==> src/rtl/spi_dump_master.sv <==
// spi_dump_master
// Debug-side initiator for SPI memory/latch inspection. On i_start it sends one
// request word per address (base, base+1, ...), followed by one flush word,
// through the SPI master's start/done handshake. The reply to request k arrives
// during transfer k+1, so each reply is tagged with the address of the previous
// request and presented on a single-entry valid/ready stream.
//
// Ports:
//   i_clk, i_rst_n                  clock, asynchronous active-low reset
//   i_start, i_base_addr, i_count,
//   i_sel                           burst command (sampled only when idle)
//   o_spi_tx, o_spi_start           request word and one-cycle transfer start
//   i_spi_done, i_spi_rx            transfer finished pulse and received word
//   o_data, o_data_addr,
//   o_data_valid, i_data_ready      reply stream toward the debug host
//   o_busy, o_done                  activity flag and burst-complete pulse
module spi_dump_master #(
  parameter int unsigned NB_BITS = 32,
  parameter int unsigned NB_ADDR = 16,
  parameter int unsigned NB_CNT  = 16
) (
  input  logic               i_clk,
  input  logic               i_rst_n,
  input  logic               i_start,
  input  logic [NB_ADDR-1:0] i_base_addr,
  input  logic [NB_CNT-1:0]  i_count,
  input  logic [1:0]         i_sel,
  output logic [NB_BITS-1:0] o_spi_tx,
  output logic               o_spi_start,
  input  logic               i_spi_done,
  input  logic [NB_BITS-1:0] i_spi_rx,
  output logic [NB_BITS-1:0] o_data,
  output logic [NB_ADDR-1:0] o_data_addr,
  output logic               o_data_valid,
  input  logic               i_data_ready,
  output logic               o_busy,
  output logic               o_done
);

  // Transfer index needs one extra bit: it runs 0..count inclusive.
  localparam int unsigned NB_K = NB_CNT + 1;

  typedef enum logic [2:0] {
    ST_IDLE,
    ST_SEND,
    ST_WAIT,
    ST_PUSH,
    ST_FINISH
  } state_t;

  state_t             state;
  logic [NB_K-1:0]    k;
  logic [NB_ADDR-1:0] base_q;
  logic [NB_CNT-1:0]  cnt_q;
  logic [1:0]         sel_q;

  // Word for transfer kk: request for base+kk while kk<count, flush word after.
  function automatic logic [NB_BITS-1:0] req_word(
    input logic [NB_K-1:0]    kk,
    input logic [NB_CNT-1:0]  cnt,
    input logic [NB_ADDR-1:0] base,
    input logic [1:0]         sel
  );
    logic [NB_BITS-1:0] w;
    w = '0;
    if (kk < {1'b0, cnt}) begin
      w[NB_ADDR-1:0]       = base + NB_ADDR'(kk);
      w[NB_ADDR+1:NB_ADDR] = sel;
    end
    return w;
  endfunction

  // Burst sequencer; every output is a register updated on state transitions.
  always_ff @(posedge i_clk or negedge i_rst_n) begin
    if (!i_rst_n) begin
      state        <= ST_IDLE;
      k            <= '0;
      base_q       <= '0;
      cnt_q        <= '0;
      sel_q        <= '0;
      o_spi_tx     <= '0;
      o_spi_start  <= 1'b0;
      o_data       <= '0;
      o_data_addr  <= '0;
      o_data_valid <= 1'b0;
      o_busy       <= 1'b0;
      o_done       <= 1'b0;
    end else begin
      case (state)
        ST_IDLE: begin
          if (i_start) begin
            base_q <= i_base_addr;
            cnt_q  <= i_count;
            sel_q  <= i_sel;
            k      <= '0;
            o_busy <= 1'b1;
            if (i_count == '0) begin
              state  <= ST_FINISH;
              o_done <= 1'b1;
            end else begin
              state       <= ST_SEND;
              o_spi_start <= 1'b1;
              o_spi_tx    <= req_word('0, i_count, i_base_addr, i_sel);
            end
          end
        end

        ST_SEND: begin
          o_spi_start <= 1'b0;
          state       <= ST_WAIT;
        end

        ST_WAIT: begin
          if (i_spi_done) begin
            o_data <= i_spi_rx;
            if (k == '0) begin
              // First reply carries nothing requested by this burst: drop it.
              k           <= NB_K'(1);
              state       <= ST_SEND;
              o_spi_start <= 1'b1;
              o_spi_tx    <= req_word(NB_K'(1), cnt_q, base_q, sel_q);
            end else begin
              state        <= ST_PUSH;
              o_data_valid <= 1'b1;
              o_data_addr  <= base_q + NB_ADDR'(k) - NB_ADDR'(1);
            end
          end
        end

        ST_PUSH: begin
          // Reply buffer is single-entry: the next transfer waits for the handshake.
          if (i_data_ready) begin
            o_data_valid <= 1'b0;
            if (k == {1'b0, cnt_q}) begin
              state  <= ST_FINISH;
              o_done <= 1'b1;
            end else begin
              k           <= k + NB_K'(1);
              state       <= ST_SEND;
              o_spi_start <= 1'b1;
              o_spi_tx    <= req_word(k + NB_K'(1), cnt_q, base_q, sel_q);
            end
          end
        end

        ST_FINISH: begin
          o_done <= 1'b0;
          o_busy <= 1'b0;
          state  <= ST_IDLE;
        end

        default: begin
          state <= ST_IDLE;
        end
      endcase
    end
  end

endmodule

==> config.mk <==
export PLATFORM = ihp-sg13g2
export DESIGN_NAME = spi_dump_master
export DESIGN_NICKNAME = d
export VERILOG_FILES = /design/src/rtl/spi_dump_master.sv
export SDC_FILE = /design/constraint.sdc
export NUM_CORES = 1
export LEC_CHECK = 0
export BUFFER_PORTS_ARGS = -buffer_cell sg13g2_buf_2
export CORE_ASPECT_RATIO = 1.25
export CORE_MARGIN = 18
export CORE_UTILIZATION = 42
export CTS_CLUSTER_DIAMETER = 200
export DETAILED_ROUTE_END_ITERATION = 12
export PLACE_DENSITY_LB_ADDON = 0.05
export SLEW_MARGIN = 20
export SYNTH_ARGS = -nofsm -noshare
export SYNTH_HDL_FRONTEND = slang
export SYNTH_SLANG_ARGS = --single-unit
==> constraint.sdc <==
create_clock -name i_clk -period 2.3 [get_ports i_clk]
set_input_delay 0.23 -clock i_clk [delete_from_list [all_inputs] [get_ports i_clk]]
set_output_delay 0.23 -clock i_clk [all_outputs]
set_load 0.005 [all_outputs]
==> results of run 1 <==
==> logic make-up (layout without fill, tap and decap cells) <==
group                     count (synthesis)  after routing  synth area share, %
AOI/OAI and AO/OA                       239            239                 15.3
muxes                                    76             76                 8.79
xor gates and xnor gates                 96             96                 8.89
and+or+nand+nor                         335            335                 19.4
buffers and inverters                   163            385                 8.80
DFF                                     124            124                 38.7
other                                     1             14               0.0463
==> worst max-delay path: cells and delay by family, from the launching register on <==
| kind | cells | cell delay (ps) |
|---|---|---|
| AO/OA/AOI/OAI | 2 | 230 |
| AND/OR/NAND/NOR | 7 | 1310 |
| flip-flops | 1 | 260 |
| XOR/XNOR | 1 | 130 |
| multiplexers | 1 | 110 |
==> where the power goes <==
part / total [µW] / switching [µW] / internal [µW]
sequential: 4790 / 538 / 4250
combinational: 4430 / 2340 / 2090
clock: 2920 / 853 / 2060
==> cells in the final DEF (no fill, tap or decap), types with 19 or more instances in the layout <==
master    synthesis  layout
nand3_1          31      31
a22oi_1          30      30
buf_2            22     156
mux2_1           76      76
dfrbpq_1        124     121
o21ai_1         116     116
buf_1            78     125
buf_8             9      35
inv_1            42      46
nand2b_1         26      26
nor2_1           68      67
nor4_1           21      19
and2_1           21      21
nand2_1          65      65
a221oi_1         27      27
a21oi_1          57      56
xor2_1           41      41
xnor2_1          55      55
==> area by class of cell <==
class / instances / area, µm²
fillers: 2189 / 17800
multi-input cells: 746 / 8270
flip-flops and latches: 124 / 6080
repair buffers: 290 / 2470
clock buffers: 49 / 1500
inverters: 42 / 229
tie cells: 14 / 102
clock inverters: 4 / 21.8
==> routing by layer <==
metal | track usage (%) | vias to the layer above | part of all wire, % | routed length, µm
Metal3 | 14.8 | 116 | 45 | 16500
Metal4 | 0.141 | 0 | 1.7 | 620
Metal2 | 22.3 | 3700 | 53 | 19200
Metal5 | 0 | - | 0 | 0
Metal1 | - | 4119 | - | -
==> worst min path at each step <==
stage / to / depth (start not counted)
floorplan: o_busy$_DFFE_PN0P_ / 2
detailed placement: o_busy$_DFFE_PN0P_ / 2
global placement: o_busy$_DFFE_PN0P_ / 2
finish: o_data[9]$_DFFE_PN0P_ / 2
CTS: o_data[9]$_DFFE_PN0P_ / 2
global route: o_data[9]$_DFFE_PN0P_ / 2
==> state kept, by name (all words and copies together), names as in the netlist, 2 cells and up <==
signal / flops
state: 3
k: 17
sel_q: 2
o_spi_tx: 18
base_q: 16
o_data_addr: 16
o_data: 32
cnt_q: 16
==> stage by stage <==
step,util [%],cells
finish,51.2,1269
global route,51.2,1269
CTS,50.8,1258
detailed placement,46.5,1204
global placement,46.5,1203
floorplan,-,1047
==> repair_timing <==
| item | in CTS | in global routing |
|---|---|---|
| endpoints found under the hold margin | 1 | 0 |
| hold buffers | 1 | 0 |
| endpoints found under the setup margin | 0 | 27 |
| resized for setup | 0 | 13 |
| setup buffers | 0 | 11 |
==> summary.txt, run 1 <==
Run status
  – Status: complete, but fails checks
  – Failing checks: fanout limit

Setup path
  – Worst EP arrival: 2430 ps
  – Crit-path max FO: 8
  – Cell depth of the worst flop-to-flop path: 11
  – Critical path's largest stage delay: 260 ps
  – CP Class: flip-flop to flip-flop
  – Crit. End Element: flip-flop
  – R2r startpoint: base_q[2]$_DFFE_PN0P_
  – Reg-to-reg slack, setup: 110 ps
  – Critical Path Slowest Stage Cell: dfrbpq_1
  – Reg2Reg Capture Point: o_spi_tx[15]$_DFFE_PN0P_
  – CP Launch Type: flip-flop
  – CP Capture Point: o_spi_tx[15]$_DFFE_PN0P_
  – Crit. Startpoint: base_q[2]$_DFFE_PN0P_
  – Worst path required time: 2540 ps
  – CP Cell Sequence: and4_1 -> and3_1 -> and4_1 -> and2_1 -> and4_2 -> nand3_1 -> xnor2_1 -> a221oi_1 -> nor2b_1 -> mux2_1 -> a221oi_1

Layout
  – Layout cell share with drive strength beyond 1: 18.8%
  – Cell area after layout: 18700 µm²
  – Net count, final: 1338
  – Synth-to-layout area growth: 19.1%
  – Inserted Diodes: 0

Route
  – Antenna-violating nets left: 0
  – First DRT Iteration DRCs: 425
  – First-pass DRT Iterations: 5
  – DRC viols: 0
  – Drt wl/cell: 28.6 µm
  – Via/cell ratio: 6.25
  – Via count: 7935
  – Final wirelength: 36300 µm

Die
  – Num tapcells: 0
  – Core Footprint: 36500 µm²
  – Initial core utilization: 43.0%
  – Io pins: 155
  – FP Rows: 56
  – Die area: 52600 µm²
  – Height of the chip: 252 µm
  – Width of the die: 209 µm

Timing
  – Pins over their fanout limit: 1
  – Worst slew pin tran: 447 ps
  – Hold slack: 46.1 ps
  – Final Critical Period: 2190 ps
  – Final worst path period share: 95.3%
  – Final Setup Violations: 0
  – F_max: 0.456 GHz
  – Unrepaired setup endpoints after global routing: yes
  – Final count of hold timing violations: 0
  – Setup TNS: 0 ps
  – Layout Skew: 8.92 ps
  – Final Slew Violations: 0
  – Relative slew slack: 82.2%
  – Final WS setup: 108 ps

Clock tree
  – Clk pin slew, worst setup/hold paths: 30 ps
  – CTS buffer count: 49
  – Htree depth: 5
  – Sink Count: 124
  – Clk Latency, worst-skew pair: 370 ps
  – CTS tree: done
  – CTS root buf: buf_8
  – Clock Path Buffers: 3

Yosys
  – FF+latch count, synth: 124
  – Cells after synthesis: 1034
  – Sequential-to-total area share from yosys stat: 38.7%
  – Ys flop type: dfrbpq_1
  – Synth top cells by count: 124 x dfrbpq_1, 116 x o21ai_1, 78 x buf_1
  – Cell Area, Synth: 15700 µm²
  – Netlist cell types: 35
  – Cell taking the most area after synthesis: dfrbpq_1
  – Average size of a mapped cell: 15.2 µm²
  – Most numerous cell in the Yosys netlist: dfrbpq_1
  – Area contributors post-synth: dfrbpq_1 39%, mux2_1 8.8%, o21ai_1 6.7%, xnor2_1 5.1%, xor2_1 3.8%
  – YS warnings: 1
  – Area share of the largest cell type after synthesis: 38.7%

Global routing
  – First-pass GRT wire length: 55800 µm
  – Vias in the first global route: 8154
  – Largest net degree at the start of global routing: 17
  – Initial antenna violation count: 0
  – Gr usage total: 9.10%
  – Total grt overflow: 0

Place
  – Placer Congestion: 0.521
  – DP HPWL: 28800 µm
  – Pre-CTS WS: 42.1 ps
  – IO Port Bufs: 140
  – Cell Area, Placed: 17000 µm²

Pwr
  – P_leak: 1.22 µW
  – Power consumption: 12100 µW
  – Maximum VDD drop: 20.7 mV
  – Pwr per Cell Area: 650 nW/µm²

Min path
  – Hold crit path type: input port to flip-flop
  – Worst hold path startpoint: i_spi_rx[9]

Job
  – Max_cap viols: 0
Note: power is estimated with default switching activity, not from simulation.
==> inputs of run 2 (changes only) <==
--- a/config.mk
+++ b/config.mk
@@ -9,9 +9,10 @@
 export CORE_ASPECT_RATIO = 1.25
 export CORE_MARGIN = 18
 export CORE_UTILIZATION = 42
+export CTS_BUF_LIST = sg13g2_buf_8 sg13g2_buf_16
 export CTS_CLUSTER_DIAMETER = 200
 export DETAILED_ROUTE_END_ITERATION = 12
-export PLACE_DENSITY_LB_ADDON = 0.05
+export PLACE_DENSITY = 0.68
 export SLEW_MARGIN = 20
 export SYNTH_ARGS = -nofsm -noshare
 export SYNTH_HDL_FRONTEND = slang
==> run 2 against run 1 <==
  * Via count is 0.37% lower
  * Register-to-register slack better by 40 ps
  * Flip-flop and latch count did not move
  * Clock skew up 4.4 ps
  * Final cell count decreased by 0.55%
  * Combinational power shrank 1%
  * Critical path type unchanged
  * Setup slack improved by 39 ps
  * Non-clock buffer count fell by 7
  * The run still ends with fanout limit unresolved
  * Sequential share of layout area increased by 0.13 points
  * Clock-buffer cell count unchanged
==> summary.txt, run 2 (synthesis gave the netlist of run 1 again) <==
Pwr
  – Maximum VDD drop: 14.3 mV
  – P_leak: 1.23 µW
  – Pwr per Cell Area: 648 nW/µm²

Layout
  – Final non-filler cell total: 1262
  – Fill count: 2151
  – Most common cell after layout, fill and taps aside: buf_2
  – Inserted Diodes: 0
  – Most frequent cells in the layout: 167 x buf_2, 123 x dfrbpq_1, 116 x o21ai_1
  – Largest regs: o_data x32, o_spi_tx x18, k x17
  – Multi-input logic area: 8240 µm²
  – Net count, final: 1331
  – Number of flip-flops in the largest register: 32
  – Flip-flop and latch area: 6080 µm²
  – Biggest register: o_data
  – Synth-to-layout area growth: 18.5%
  – Layout cell share with drive strength beyond 1: 19.3%
  – Core Util, Final: 51.0%

Place
  – IO Port Bufs: 140
  – Placed Cells: 1200
  – Placer Congestion: 0.547
  – DP HPWL: 27500 µm
  – Pre-CTS WS: 86.7 ps

Setup path
  – CP Class: flip-flop to flip-flop
  – Crit-path max FO: 6
  – Crit. End Element: flip-flop
  – Worst path required time: 2520 ps
  – Worst EP arrival: 2380 ps
  – CP Launch Type: flip-flop

Timing
  – Final count of hold timing violations: 0
  – Final Critical Period: 2150 ps
  – Setup TNS: 0 ps
  – Final Slew Violations: 0
  – Worst slew pin tran: 437 ps
  – Layout Skew: 13.3 ps
  – Relative slew slack: 82.6%
  – Unrepaired setup endpoints after global routing: no
  – Hold slack: 26.5 ps
  – F_max: 0.464 GHz
  – Pins over their fanout limit: 1
  – Final Setup Violations: 0
  – Final WS setup: 146 ps
  – Final worst path period share: 93.6%

Die
  – Die area: 52600 µm²
  – Width of the die: 209 µm
  – Height of the chip: 252 µm
  – Num tapcells: 0
  – Initial core utilization: 43.0%
  – Core Footprint: 36500 µm²
  – Io pins: 155
  – FP Rows: 56

Global routing
  – Gr usage total: 8.55%
  – Total grt overflow: 0
  – Initial antenna violation count: 0
  – First-pass GRT wire length: 53000 µm
  – Largest net degree at the start of global routing: 17
  – Vias in the first global route: 7991

Clock tree
  – CTS tree: done
  – Clock Path Buffers: 3
  – Clk pin slew, worst setup/hold paths: 20 ps
  – Clk Latency, worst-skew pair: 370 ps
  – Sink Count: 124
  – CTS Hold Bufs: 0
  – Htree depth: 5
  – CTS buffer count: 49
  – CTS root buf: buf_8

Route
  – Antenna-violating nets left: 0
  – DRT Metal2 WL: 18400 µm
  – DRC viols: 0
  – Drt wl/cell: 27.4 µm
  – Via count: 7906
  – Routed Metal4 length: 1240 µm
  – Via/cell ratio: 6.26
  – First DRT Iteration DRCs: 423
  – First-pass DRT Iterations: 4
  – DR WL Metal3: 14900 µm
  – Final wirelength: 34500 µm

Job
  – Max_cap viols: 0

Run status
  – Status: complete, but fails checks
  – Failing checks: fanout limit

Min path
  – Hold crit path type: input port to flip-flop
run 2: cell count changes in the layout (fill, tap and decap cells not counted), sizes merged:
cell,change
buf,-6
dlygate4sd3,-1
run 2: path summary, 6_finish.rpt:
check / from / to / slack (ps) / cells past startpoint
worst max register to register: base_q[2]$_DFFE_PN0P_ / o_spi_tx[15]$_DFFE_PN0P_ / 150 / 11
max in group asynchronous: i_rst_n / k[13]$_DFFE_PN0P_ / 1430 / 4
worst min register to register: o_busy$_DFFE_PN0P_ / o_busy$_DFFE_PN0P_ / 280 / 2
worst min-delay path: i_data_ready / o_data_valid$_DFFE_PN0P_ / 30 / 2
worst max-delay path: base_q[2]$_DFFE_PN0P_ / o_spi_tx[15]$_DFFE_PN0P_ / 150 / 11
min in group asynchronous: i_rst_n / cnt_q[2]$_DFFE_PN0P_ / 250 / 2
run 2: per-stage QoR:
step           area, µm²  power, µW
6_report           18600      12000
5_1_grt            18600      12800
4_1_cts            18500      12100
3_5_place_dp       17000       9160
3_3_place_gp       17000       9080
2_1_floorplan      15800       7760
run 2: layout make-up:
class,count,share of cell area [%]
timing repair buffer,283,13.0
inverter,42,1.24
sequential,124,32.7
clock inverter,4,0.117
clock buffer,49,8.09
multi-input combinational,746,44.3
tie,14,0.547
run 2: repair_timing:
action	CTS	global route
setup buffers	0	9
endpoints found under the setup margin	0	18
gates resized for setup	0	14
endpoints found under the hold margin	0	0
run 2: worst max-delay path, stage by stage (launching register included):
cell      delay (ps)
dfrbpq_1         230
and4_2           240
and3_2           190
and4_1           200
and2_1           160
and4_2           250
nand3_1          120
xnor2_1          120
a221oi_1         200
nor2b_1          150
mux2_1           110
a221oi_1          30
run 2: power breakdown:
group	switching, µW	total, µW	internal, µW
Combinational	2320	4380	2060
Clock	830	2890	2060
Sequential	520	4760	4240
run 2: layer usage:
metal | share of wire [%] | global-route usage, %
Metal3 | 43 | 13.2
Metal2 | 53 | 21.7
Metal4 | 3.6 | 0.274
Metal5 | 0 | 0
